[config.mk]
export PLATFORM = asap7
export DESIGN_NAME = spi_slave_rx_mode0
export DESIGN_NICKNAME = d
export VERILOG_FILES = /design/src/rtl/spi_slave_rx_mode0.sv
export SDC_FILE = /design/constraint.sdc
export NUM_CORES = 1
export LEC_CHECK = 0
export BUFFER_PORTS_ARGS = -buffer_cell BUFx2_ASAP7_75t_R
export CAP_MARGIN = 20
export CORE_MARGIN = 1
export CORE_UTILIZATION = 60
export CORNER = TC
export DETAILED_ROUTE_END_ITERATION = 16
export PLACE_DENSITY = 0.84
export SETUP_SLACK_MARGIN = 5.0
export SLEW_MARGIN = 20
export SYNTH_ARGS = -nofsm -noshare
export SYNTH_HDL_FRONTEND = slang
export SYNTH_SLANG_ARGS = --single-unit
[constraint.sdc]
# times in ps, capacitances in fF
create_clock -name In_clk -period 450 [get_ports In_clk]
set_input_delay 45 -clock In_clk [delete_from_list [all_inputs] [get_ports In_clk]]
set_output_delay 45 -clock In_clk [all_outputs]
set_load 2 [all_outputs]
[src/rtl/spi_slave_rx_mode0.sv]
// SPI mode-0 (CPOL=0, CPHA=0) slave receiver. Synchronises CS_n/SCLK/MOSI into
// In_clk, shifts MOSI in MSB first on SCLK rise and reports words and frame status.
module spi_slave_rx_mode0 #(
  parameter int DATA_WIDTH  = 8,
  parameter int SYNC_STAGES = 2
) (
  input  logic                  In_clk,
  input  logic                  In_rst,
  input  logic                  In_spi_cs_n,
  input  logic                  In_spi_sclk,
  input  logic                  In_spi_mosi,
  output logic [DATA_WIDTH-1:0] Out_rx_data,
  output logic                  Out_rx_valid,
  output logic                  Out_rx_busy,
  output logic                  Out_frame_done,
  output logic                  Out_frame_err,
  output logic [7:0]            Out_byte_cnt,
  output logic                  Out_dbg_state
);

  localparam int CNT_W = (DATA_WIDTH > 2) ? $clog2(DATA_WIDTH) : 1;

  typedef enum logic {
    IDLE = 1'b0,
    RECV = 1'b1
  } state_t;

  state_t state_q, state_d;

  logic [SYNC_STAGES-1:0] cs_sync, sclk_sync, mosi_sync;
  logic                   cs_hist, sclk_hist;
  logic                   cs_s, sclk_s, mosi_s;
  logic                   cs_fall, cs_rise, sclk_rise;

  logic [DATA_WIDTH-1:0]  shift_q;
  logic [DATA_WIDTH-1:0]  shift_nxt;
  logic [CNT_W-1:0]       bit_cnt_q;
  logic                   word_done;
  logic                   start_frame;
  logic                   end_frame;
  logic                   take_bit;

  // Sync and history flops reset to 0, so CS held low across reset is not a fall.
  always_ff @(posedge In_clk) begin
    if (In_rst) begin
      cs_sync   <= '0;
      sclk_sync <= '0;
      mosi_sync <= '0;
      cs_hist   <= 1'b0;
      sclk_hist <= 1'b0;
    end else begin
      cs_sync   <= {cs_sync[SYNC_STAGES-2:0], In_spi_cs_n};
      sclk_sync <= {sclk_sync[SYNC_STAGES-2:0], In_spi_sclk};
      mosi_sync <= {mosi_sync[SYNC_STAGES-2:0], In_spi_mosi};
      cs_hist   <= cs_sync[SYNC_STAGES-1];
      sclk_hist <= sclk_sync[SYNC_STAGES-1];
    end
  end

  assign cs_s      = cs_sync[SYNC_STAGES-1];
  assign sclk_s    = sclk_sync[SYNC_STAGES-1];
  assign mosi_s    = mosi_sync[SYNC_STAGES-1];
  assign cs_fall   = ~cs_s & cs_hist;
  assign cs_rise   = cs_s & ~cs_hist;
  assign sclk_rise = sclk_s & ~sclk_hist;
  assign shift_nxt = {shift_q[DATA_WIDTH-2:0], mosi_s};

  // Next-state and event decode; a CS rise masks a coincident SCLK rise.
  always_comb begin
    state_d     = state_q;
    start_frame = 1'b0;
    end_frame   = 1'b0;
    take_bit    = 1'b0;
    word_done   = 1'b0;
    case (state_q)
      IDLE: begin
        if (cs_fall) begin
          state_d     = RECV;
          start_frame = 1'b1;
        end
      end
      RECV: begin
        if (cs_rise) begin
          state_d   = IDLE;
          end_frame = 1'b1;
        end else if (sclk_rise) begin
          take_bit  = 1'b1;
          word_done = (bit_cnt_q == CNT_W'(DATA_WIDTH - 1));
        end
      end
      default: state_d = IDLE;
    endcase
  end

  always_ff @(posedge In_clk) begin
    if (In_rst) state_q <= IDLE;
    else        state_q <= state_d;
  end

  always_ff @(posedge In_clk) begin
    if (In_rst) begin
      shift_q        <= '0;
      bit_cnt_q      <= '0;
      Out_rx_data    <= '0;
      Out_rx_valid   <= 1'b0;
      Out_frame_done <= 1'b0;
      Out_frame_err  <= 1'b0;
      Out_byte_cnt   <= '0;
    end else begin
      Out_rx_valid   <= 1'b0;
      Out_frame_done <= 1'b0;
      Out_frame_err  <= 1'b0;
      if (start_frame) begin
        shift_q      <= '0;
        bit_cnt_q    <= '0;
        Out_byte_cnt <= '0;
      end else if (end_frame) begin
        Out_frame_done <= 1'b1;
        Out_frame_err  <= (bit_cnt_q != '0);
        bit_cnt_q      <= '0;
      end else if (take_bit) begin
        shift_q <= shift_nxt;
        if (word_done) begin
          bit_cnt_q    <= '0;
          Out_rx_data  <= shift_nxt;
          Out_rx_valid <= 1'b1;
          if (Out_byte_cnt != 8'hFF) Out_byte_cnt <= Out_byte_cnt + 8'd1;
        end else begin
          bit_cnt_q <= bit_cnt_q + CNT_W'(1);
        end
      end
    end
  end

  assign Out_rx_busy   = (state_q == RECV);
  assign Out_dbg_state = state_q;

endmodule

Word level (Yosys, flattened, before mapping)

Index checks and enable logic that the tools add are counted.

Add/sub/neg operators: 2
Eq/ne operators: 2
Mux-type cells: 15
Bitwise operators: 10
Reductions and logical operators: 8

Operator list:

| kind                | count |
|---|---|
| $mux 1              | 13 |
| $add 8x1->8 const B | 1 |
| $ne 8x8->1 const B  | 1 |
| $reduce_and 4->1    | 2 |
| $not 1->1           | 7 |
| $reduce_or 3->1     | 2 |
| $reduce_or 4->1     | 1 |
| $add 3x1->3 const B | 1 |
| $and 1x1->1         | 3 |
| $eq 3x3->1 const B  | 1 |
| $mux 3              | 1 |
| $reduce_bool 3->1   | 1 |
| $pmux 1 s2          | 1 |
| $reduce_and 2->1    | 1 |
| $reduce_or 2->1     | 1 |

Flip-flop bits (word level): 38
Input port bits: 5
Output and inout port bits: 21
Word-level logic and storage cells: 50

Longest topological paths before layout

Gate-level depths: netlist of run 1.

Depth after elaboration: 7
Gate-level depth with buffers: 6
Gate-level depth less buffers: 5

Worst setup path after synthesis of run 1

No wires, ideal clock.

Kind: register to register
Start: reg state_q, in the netlist Out_dbg_state
End: reg Out_byte_cnt[2]
Library setup time: 19.3 ps
Arrival time: 245.0 ps
Required time: 430.7 ps
Path slack: 185.6 ps
Stages on the path, launching flop included: 7
Path buffers: 1
Period minus slack after synthesis: 264.4 ps
Path through: DFFHQNx1 -> OR2x2 -> AOI211x1 -> AND3x1 -> BUFx3 -> AND5x1 -> AO21x1

Longest elaborated chain between the ends: 3
Elaborated cells between the ends (all ways): 7
Classes of those cells: 4 x mux; 1 x bitwise; 2 x reduce/logical

Ends and longest elaborated chain:

| item                       | RTL line | source |
|---|---|---|
| start: declaration         | 28       | `state_t state_q, state_d;` |
| start signal: assignment   | 97       | `else state_q <= state_d;` |
| $mux 1                     | 75       | `case (state_q)` |
| $not 1->1 (no line)        | -        |  |
| $reduce_and 4->1 (no line) | -        |  |
| end signal: assignment     | 127      | `if (Out_byte_cnt != 8'hFF) Out_byte_cnt <= Out_byte_cnt + 8'd1;` |
| end: declaration           | 17       | `output logic [7:0] Out_byte_cnt,` |

Parallel ways exist; a longest one is shown, timed or not.
A chain may end at the register's enable or synchronous reset.

Worst setup path in the final report of run 1

Start: reg state_q, in the netlist Out_dbg_state
End: reg Out_byte_cnt[6]

The elaborated chain is that of the path after synthesis.

==> reports/results.tsv, run 1 <==
metric	value	unit
R2R Setup Slk	132	ps
Root Buffer	BUFx2	
Routed WL per cell	1.33	um
Setup TNS	0	ps
chip width	8.14	um
DRT Wirelength	329	um
post-layout minimum cycle time	318	ps
combinational fraction of design power	3.4	%
Flop pwr share	64.5	%
Initial DRC Count	31	
Yosys reg bits	38	
via count	1451	
Max Cap Viol	0	
antenna cell count	0	
RSZ-0062 raised after global routing	false	
area fraction of the dominant cell type after synthesis	48.9	%
top cells by count, synth	38 x DFFHQNx1, 33 x INVx1, 18 x NAND2x1, 16 x OA211x2	
# port buffers	25	
clk_skew	4.68	ps
Mean Syn Cell Area	0.130	um2
WL M4	27	um
total clock sinks	38	
total power	156	uW
Finish-stage setup viols	0	
WP data required	502	ps
power per cell area	6000	nW/um2
Post-DP HPWL	246	um
run status	finished clean	
Synth Flop Type	DFFHQNx1	
RePlAce Congestion	0.508	
total grt overflow	0	
CP Data Arrival Time	370	ps
Slowest cell on crit path	OR4x1	
site row count	22	
sequential share of the synthesized area	48.9	%
max incr delay on CP	98	ps
cell breakdown of the critical path	OR2x2 -> AO211x2 -> OR4x1 -> OR5x1 -> AND3x2	
Max-slew headroom	48.6	%
dpl cells	236	
first-pass GRT wire length	548	um
most frequent cell after synthesis	DFFHQNx1	
clock latency on the worst-skew pair	53	ps
CP Capture Type	flip-flop	
largest net degree at the start of global routing	21	
actual slew at the worst max-slew pin	165	ps
nets	207	
Mapped Cells	174	
fraction of layout cells with a size suffix above 1	34.5	%
async set-reset flop share out of synthesis	0	%
Mapped Area	22.6	um2
DRC viols	0	
number of library cell types mapped by synthesis	23	
startpoint type of the worst setup path	flip-flop	
GRT Util Overall	6.52	%
vias in the first global route	1366	
Pleak	24.4	nW
sw frac	23.6	%
crit-path leading delay family	simple AND/OR/NAND/NOR gates	
Initial Utilization	62.5	%
clock network fraction of total power	32.1	%
worst hold path class	input port to flip-flop	
number of CTS-inserted buffers	5	
Clk pin slew, worst setup/hold paths	35	ps
H-tree levels	2	
M3 wire len	156	um
Initial DRT Pass Iterations	3	
maximum clock rate	3140	MHz
CTS tree	built	
peak supply drop	2260	uV
maximum fanout along the worst path	20	
top cells by area, synth	DFFHQNx1 49%, OA211x2 8.2%, NAND2x1 7.0%, INVx1 6.4%, AND2x2 3.5%	
Synth area leader	DFFHQNx1	
Bufs on Longest Clock Path	2	
die height	8.14	um
die area	66.3	um2
Yosys warnings	1	
Int Pwr	120	uW
post-CTS setup buffer count	0	
io pins	26	
core area	36.2	um2
final hold violation count	0	
critical path buffer and inverter count	0	
period utilization	70.7	%
post-route ant nets	0	
Layout area overhead	15.1	%
Syn Nets	179	
M2 wire length	133	um
Final Non-Filler Cells	247	
Final Max Tran Viols	0	
Crit Path Category	flip-flop to flip-flop	
switching power	36.9	uW
Avg Vias per Cell	5.87	
## sequential cells by signal, indices dropped and copies added (netlist names)
| register | count |
|---|---|
| Out_byte_cnt | 8 |
| Out_frame_err | 1 |
| cs_sync | 2 |
| Out_rx_valid | 1 |
| Out_dbg_state | 1 |
| Out_frame_done | 1 |
| sclk_hist | 1 |
| mosi_sync | 2 |
| sclk_sync | 2 |
| Out_rx_data | 8 |
| cs_hist | 1 |
| bit_cnt_q | 3 |
| shift_q | 7 |
## layout make-up
cell class | instances | area [um2]
multi-input combinational | 95 | 9.51
timing repair buffer | 29 | 2.13
inverter | 33 | 1.44
tap | 44 | 1.28
clock buffer | 6 | 0.481
sequential | 38 | 11.1
clock inverter | 2 | 0.146
fill | 185 | 10.2
## power groups by stage
stage | clock network (mW) | registers (mW) | logic, mW
5_1_grt | 0.0539 | 0.101 | 0.00561
6_report | 0.0502 | 0.101 | 0.00530
4_1_cts | 0.0511 | 0.101 | 0.00490
3_3_place_gp | 0 | 0.105 | 0.00481
3_5_place_dp | 0 | 0.105 | 0.00489
2_1_floorplan | 0 | 0.105 | 0.00416
## worst paths after layout
kind,from,end,cells after the start
setup / recovery,Out_dbg_state,Out_byte_cnt[6],5
hold / removal,In_rst,cs_sync[1],2
setup reg to reg,Out_dbg_state,Out_byte_cnt[6],5
hold reg to reg,sclk_sync[1],sclk_hist,1
## cells in the final DEF, fill, tap and decap left out
cell,n
OR5x1,2
AO21x1,4
OR2x2,2
NAND2x1,18
OR4x1,4
OAI21x1,4
OR3x1,8
AND5x1,3
INVx3,2
AND2x2,9
INVx1,33
AND4x1,1
XOR2x2,1
OA21x2,2
BUFx3,1
OA211x2,16
DFFHQNx1,38
BUFx4f,1
AOI211x1,1
AND3x1,8
NOR2x1,9
AO211x2,1
MAJx2,1
BUFx2,33
AND3x2,1
## layer usage
layer  up-vias  GRT usage, %  share of wire (%)
M7           -             0                  0
M3          65          12.0                 47
M4          17          3.47                8.2
M6           0             0                  0
M2         744          13.9                 40
M5           0          2.79                3.3
M1         625             -                  -
## through the flow
stage	worst slack (ps)	hold slack (ps)	util, %	instance area, um2
2_1_floorplan	186	48.0	-	22.6
3_3_place_gp	143	49.1	69.6	25.2
3_5_place_dp	137	49.0	69.6	25.2
4_1_cts	133	2.89	71.3	25.9
5_1_grt	122	4.57	71.9	26.1
6_report	132	8.33	71.9	26.1
## cells by family after synthesis
logic type      Yosys count  synth area share [%]
simple gates             65                  26.1
fa+ha+maj                 1                 0.580
flops                    38                  48.9
buf+inv                  41                  9.08
xor+xnor                  1                 0.708
compound gates           28                  14.6
## timing repair
item / in CTS / in global routing
endpoints found under the setup margin: 0 / 0
endpoints found under the hold margin: 0 / 3
gates resized for setup: 0 / 0
hold buffers: 0 / 3
(Power assumes the default switching activity.)
==> run 2, diff against run 1 <==
--- a/config.mk
+++ b/config.mk
@@ -8,10 +8,10 @@
 export BUFFER_PORTS_ARGS = -buffer_cell BUFx2_ASAP7_75t_R
 export CAP_MARGIN = 20
 export CORE_MARGIN = 1
-export CORE_UTILIZATION = 60
+export CORE_UTILIZATION = 56
 export CORNER = TC
 export DETAILED_ROUTE_END_ITERATION = 16
-export PLACE_DENSITY = 0.84
+export PLACE_DENSITY = 0.8
 export SETUP_SLACK_MARGIN = 5.0
 export SLEW_MARGIN = 20
 export SYNTH_ARGS = -nofsm -noshare
==> constraint.sdc (replaced) <==
# times in ps, capacitances in fF
create_clock -name In_clk -period 332 [get_ports In_clk]
set_input_delay 33.2 -clock In_clk [delete_from_list [all_inputs] [get_ports In_clk]]
set_output_delay 33.2 -clock In_clk [all_outputs]
set_load 2 [all_outputs]
==> reports/results.tsv, run 2 (same netlist as run 1, synthesis figures left out) <==
metric	value	unit	change
Max Cap Viol	0		unchanged
Post-DP HPWL	263	um	+7.1%
post-route ant nets	0		unchanged
first-pass GRT wire length	632	um	+15%
Setup TNS	0	ps	unchanged
die area	69.9	um2	+5.4%
number of CTS-inserted buffers	5		unchanged
Max-slew headroom	71.0	%	+22 points
WP data required	386	ps	-115 ps
Final Max Tran Viols	0		unchanged
post-layout minimum cycle time	286	ps	-31.7 ps
worst hold path class	input port to flip-flop		
power per cell area	9940	nW/um2	+66%
Finish-stage setup viols	0		unchanged
via count	1516		+4.5%
Routed WL per cell	1.45	um	+8.7%
core area	39.2	um2	+8.2%
GRT Util Overall	7.14	%	+0.63 points
Clk pin slew, worst setup/hold paths	38	ps	+3 ps
H-tree levels	2		unchanged
site row count	23		+4.5%
nets	210		+1.4%
clk_skew	5.21	ps	+0.529 ps
Initial DRC Count	15		-52%
Root Buffer	BUFx2		
fill count	206		+11%
maximum clock rate	3490	MHz	+11%
RSZ-0062 raised after global routing	false		
period utilization	86.3	%	+16 points
Initial Utilization	57.7	%	-4.8 points
total clock sinks	38		unchanged
Bufs on Longest Clock Path	2		unchanged
Largest regs	Out_byte_cnt (8), Out_rx_data (8), shift_q (7)		
vias in the first global route	1513		+11%
Crit Path Category	flip-flop to flip-flop		
Pleak	26.0	nW	+6.6%
chip width	8.36	um	+2.6%
Initial DRT Pass Iterations	4		+1
largest net degree at the start of global routing	21		unchanged
Avg Vias per Cell	6.02		+2.4%
actual slew at the worst max-slew pin	92.8	ps	-71.8 ps
peak supply drop	3820	uV	+69%
Layout area overhead	19.5	%	
CTS tree	built		
final hold violation count	0		unchanged
total grt overflow	0		unchanged
Hold Slack	6.78	ps	-1.55 ps
commonest non-fill, non-tap cell in the layout	DFFHQNx1		
die height	8.36	um	+2.6%
io pins	26		unchanged
# port buffers	25		unchanged
clock latency on the worst-skew pair	54	ps	+2 ps
DRC viols	0		unchanged
RePlAce Congestion	0.495		-2.4%
commonest cells after routing, fill and taps aside	38 x DFFHQNx1, 34 x BUFx2, 33 x INVx1		
maximum fanout along the worst path	20		unchanged
CP Data Arrival Time	341	ps	-29 ps
post-CTS setup buffer count	0		unchanged
startpoint type of the worst setup path	flip-flop		
fraction of layout cells with a size suffix above 1	35.4	%	+0.95 points
run status	finished clean		
DRT Wirelength	365	um	+11%
CP Capture Type	flip-flop		
total power	269	uW	+72%
antenna cell count	0		unchanged
## run 2: cell type report
class / count / area, um2 / share of cell area, %
sequential: 38 / 11.1 / 40.9
multi-input combinational: 95 / 9.51 / 35.1
timing repair buffer: 32 / 2.38 / 8.78
inverter: 33 / 1.44 / 5.33
tap: 46 / 1.34 / 4.96
clock buffer: 7 / 1.24 / 4.58
clock inverter: 1 / 0.0729 / 0.269
## run 2: final timing paths
| check | from | endpoint | slack (ps) | cells past startpoint |
|---|---|---|---|---|
| worst max register to register | Out_dbg_state | Out_byte_cnt[6] | 46 | 6 |
| worst min-delay path | In_spi_mosi | mosi_sync[0] | 7 | 3 |
| worst max-delay path | Out_dbg_state | Out_byte_cnt[6] | 46 | 6 |
| worst min register to register | sclk_sync[1] | sclk_hist | 46 | 1 |
## run 2: per-stage QoR
step | setup slack (ps) | utilization, % | cells | area [um2]
3_3_place_gp | 57.5 | 64.9 | 240 | 25.5
3_5_place_dp | 52.3 | 64.9 | 240 | 25.5
4_1_cts | 44.9 | 69.0 | 252 | 27.1
5_1_grt | 37.7 | 69.0 | 252 | 27.1
6_report | 45.6 | 69.0 | 252 | 27.1
2_1_floorplan | 67.6 | - | 174 | 22.6
## run 2: where the power goes
group          switching (mW)  leakage [nW]  internal, mW
Combinational         0.00421          15.8       0.00352
Clock                  0.0482          1.85        0.0761
Sequential            0.00121          8.36         0.136
Total                  0.0536          26.0         0.215
## run 2: repair_timing
item	CTS	global route
hold endpoints to repair	8	0
hold buffers	4	0
resized for setup	0	0
## run 2: worst max-delay path, cell delays in order (launching register included)
cell	delay, ps
DFFHQNx1	72
OR2x2	33
AO211x2	30
OR4x1	39
BUFx3	37
OR5x1	52
AND3x2	20
## run 2: metal layers
layer | share of wire, % | wire length [um] | global-route usage [%] | vias up
M1 | - | - | - | 631
M2 | 38 | 137 | 14.6 | 793
M3 | 50 | 182 | 14.4 | 72
M4 | 7.9 | 29 | 2.78 | 20
M5 | 4.4 | 16 | 3.37 | 0
M6 | 0 | 0 | 0 | 0
M7 | 0 | 0 | 0 | -
==> run 3, diff against run 2 <==
--- a/config.mk
+++ b/config.mk
@@ -8,10 +8,10 @@
 export BUFFER_PORTS_ARGS = -buffer_cell BUFx2_ASAP7_75t_R
 export CAP_MARGIN = 20
 export CORE_MARGIN = 1
-export CORE_UTILIZATION = 56
+export CORE_UTILIZATION = 50
 export CORNER = TC
 export DETAILED_ROUTE_END_ITERATION = 16
-export PLACE_DENSITY = 0.8
+export PLACE_DENSITY = 0.73
 export SETUP_SLACK_MARGIN = 5.0
 export SLEW_MARGIN = 20
 export SYNTH_ARGS = -nofsm -noshare
==> reports/results.tsv, run 3 (same netlist as run 1, synthesis figures left out) <==
metric	value	unit	change
run status	finished clean		
total grt overflow	0		unchanged
CP Data Arrival Time	330	ps	-11 ps
CTS tree	built		
Flop pwr share	66.7	%	+16 points
R2R Setup Slk	53	ps	+8 ps
Slowest cell on crit path	DFFHQNx1		
WP data required	383	ps	-3 ps
CP Capture Type	flip-flop		
clock latency on the worst-skew pair	51	ps	-3 ps
antenna cell count	0		unchanged
post-layout minimum cycle time	279	ps	-7.74 ps
register area	11.1	um2	unchanged
maximum fanout along the worst path	11		-45%
Root Buffer	BUFx2		
Final Max Tran Viols	0		unchanged
# port buffers	25		unchanged
post-CTS setup buffer count	0		unchanged
FF-to-FF Start	Out_dbg_state		
R2R Path End	Out_byte_cnt[6]		
commonest cells after routing, fill and taps aside	38 x DFFHQNx1, 34 x BUFx2, 33 x INVx1		
GRT Util Overall	6.07	%	-1.1 points
core area	43.4	um2	+11%
actual slew at the worst max-slew pin	93.2	ps	+0.396 ps
Initial Utilization	52.2	%	-5.5 points
site row count	24		+4.3%
crit-path leading delay family	simple AND/OR/NAND/NOR gates		
switching power	45.1	uW	-16%
clock network fraction of total power	29.5	%	-17 points
worst hold endpoint	mosi_sync[0]		
Finish-stage setup viols	0		unchanged
DRT Wirelength	347	um	-4.9%
Post-DP HPWL	253	um	-4.0%
Setup TNS	0	ps	unchanged
Max-slew headroom	70.9	%	-0.12 points
combinational fraction of design power	3.8	%	+0.9 points
commonest non-fill, non-tap cell in the layout	DFFHQNx1		
Crit Path Category	flip-flop to flip-flop		
critical path buffer and inverter count	1		unchanged
multi-input logic area	9.51	um2	unchanged
Avg Vias per Cell	5.80		-3.5%
fraction of layout cells with a size suffix above 1	35.1	%	-0.31 points
fill count	214		+3.9%
chip width	8.73	um	+4.4%
Max Cap Viol	0		unchanged
cell breakdown of the critical path	OR2x2 -> AO211x2 -> OR4x1 -> BUFx3 -> OR5x1 -> AND3x2		
maximum clock rate	3590	MHz	+2.8%
Hold Path Depth	3		unchanged
Final Non-Filler Cells	253		+0.40%
clk_skew	4.89	ps	-0.322 ps
cells on worst reg2reg path	6		unchanged
post-route ant nets	0		unchanged
die area	76.2	um2	+9.1%
Routed WL per cell	1.37	um	-5.3%
Int Pwr	160	uW	-26%
Layout area overhead	16.5	%	
io pins	26		unchanged
worst hold path class	input port to flip-flop		
vias in the first global route	1472		-2.7%
first-pass GRT wire length	595	um	-5.9%
startpoint type of the worst setup path	flip-flop		
largest net degree at the start of global routing	19		-9.5%
post_cts resized	0		unchanged
H-tree levels	2		unchanged
die height	8.73	um	+4.4%
period utilization	83.9	%	-2.3 points
HP Start	In_spi_mosi		
peak supply drop	1560	uV	-59%
Largest regs	Out_byte_cnt (8), Out_rx_data (8), shift_q (7)		
DRC viols	0		unchanged
Bufs on Longest Clock Path	2		unchanged
sw frac	22.0	%	+2.0 points
number of CTS-inserted buffers	5		unchanged
RSZ-0062 raised after global routing	false		
Initial DRT Pass Iterations	2		-2
hold_buf cts	4		unchanged
Clk pin slew, worst setup/hold paths	31	ps	-7 ps
max incr delay on CP	70	ps	-3 ps
Initial DRC Count	18		+3
final hold violation count	0		unchanged
nets	211		+0.48%
total clock sinks	38		unchanged
RePlAce Congestion	0.488		-1.6%
power per cell area	7790	nW/um2	-22%
Pleak	24.8	nW	-4.5%
via count	1468		-3.2%
dpl cells	243		+1.3%
-- run 3: per-layer routing --
| layer | global-route usage [%] | vias to the layer above | wire length (um) |
|---|---|---|---|
| M6 | 0 | 0 | 0 |
| M3 | 11.8 | 47 | 165 |
| M4 | 3.38 | 19 | 25 |
| M7 | 0 | - | 0 |
| M2 | 12.2 | 771 | 144 |
| M1 | - | 631 | - |
| M5 | 2.36 | 0 | 12 |
-- run 3: power by group through the flow --
| stage | clock network (mW) | registers [mW] | logic, mW |
|---|---|---|---|
| detailed placement | 0 | 0.143 | 0.00698 |
| global placement | 0 | 0.143 | 0.00687 |
| CTS | 0.0622 | 0.137 | 0.00775 |
| global route | 0.0655 | 0.137 | 0.00815 |
| floorplan | 0 | 0.143 | 0.00564 |
| finish | 0.0607 | 0.137 | 0.00773 |
-- run 3: metrics by stage --
step	hold WS [ps]	utilization [%]	setup slack, ps	power (mW)	cell area (um2)
2_1_floorplan	39.2	-	67.6	0.148	22.6
3_3_place_gp	49.1	59.0	62.9	0.150	25.6
3_5_place_dp	49.5	59.0	59.3	0.150	25.6
4_1_cts	10.9	60.8	54.8	0.207	26.4
5_1_grt	7.52	60.8	47.8	0.211	26.4
6_report	12.2	60.8	53.3	0.205	26.4
-- run 3: worst max-delay path by stage --
| stage | slack, ps | endpoint | cells after the start | from |
|---|---|---|---|---|
| after floorplan | 68 | Out_byte_cnt[2] | 6 | Out_dbg_state |
| after global placement | 63 | Out_byte_cnt[6] | 6 | Out_dbg_state |
| after detailed placement | 59 | Out_byte_cnt[6] | 6 | Out_dbg_state |
| after CTS | 55 | Out_byte_cnt[6] | 6 | Out_dbg_state |
| after global routing | 48 | Out_byte_cnt[6] | 6 | Out_dbg_state |
| final | 53 | Out_byte_cnt[6] | 6 | Out_dbg_state |
-- run 3: worst min-delay path: stages --
cell    delay (ps)
BUFx2           15
BUFx2           17
AND2x2          17
-- run 3: final cells by class --
| class | instances | area share (%) |
|---|---|---|
| Sequential cell | 38 | 42.0 |
| Multi-Input combinational cell | 95 | 36.0 |
| Inverter | 33 | 5.47 |
| Timing Repair Buffer | 33 | 9.34 |
| Clock buffer | 6 | 1.82 |
| Tap cell | 48 | 5.31 |
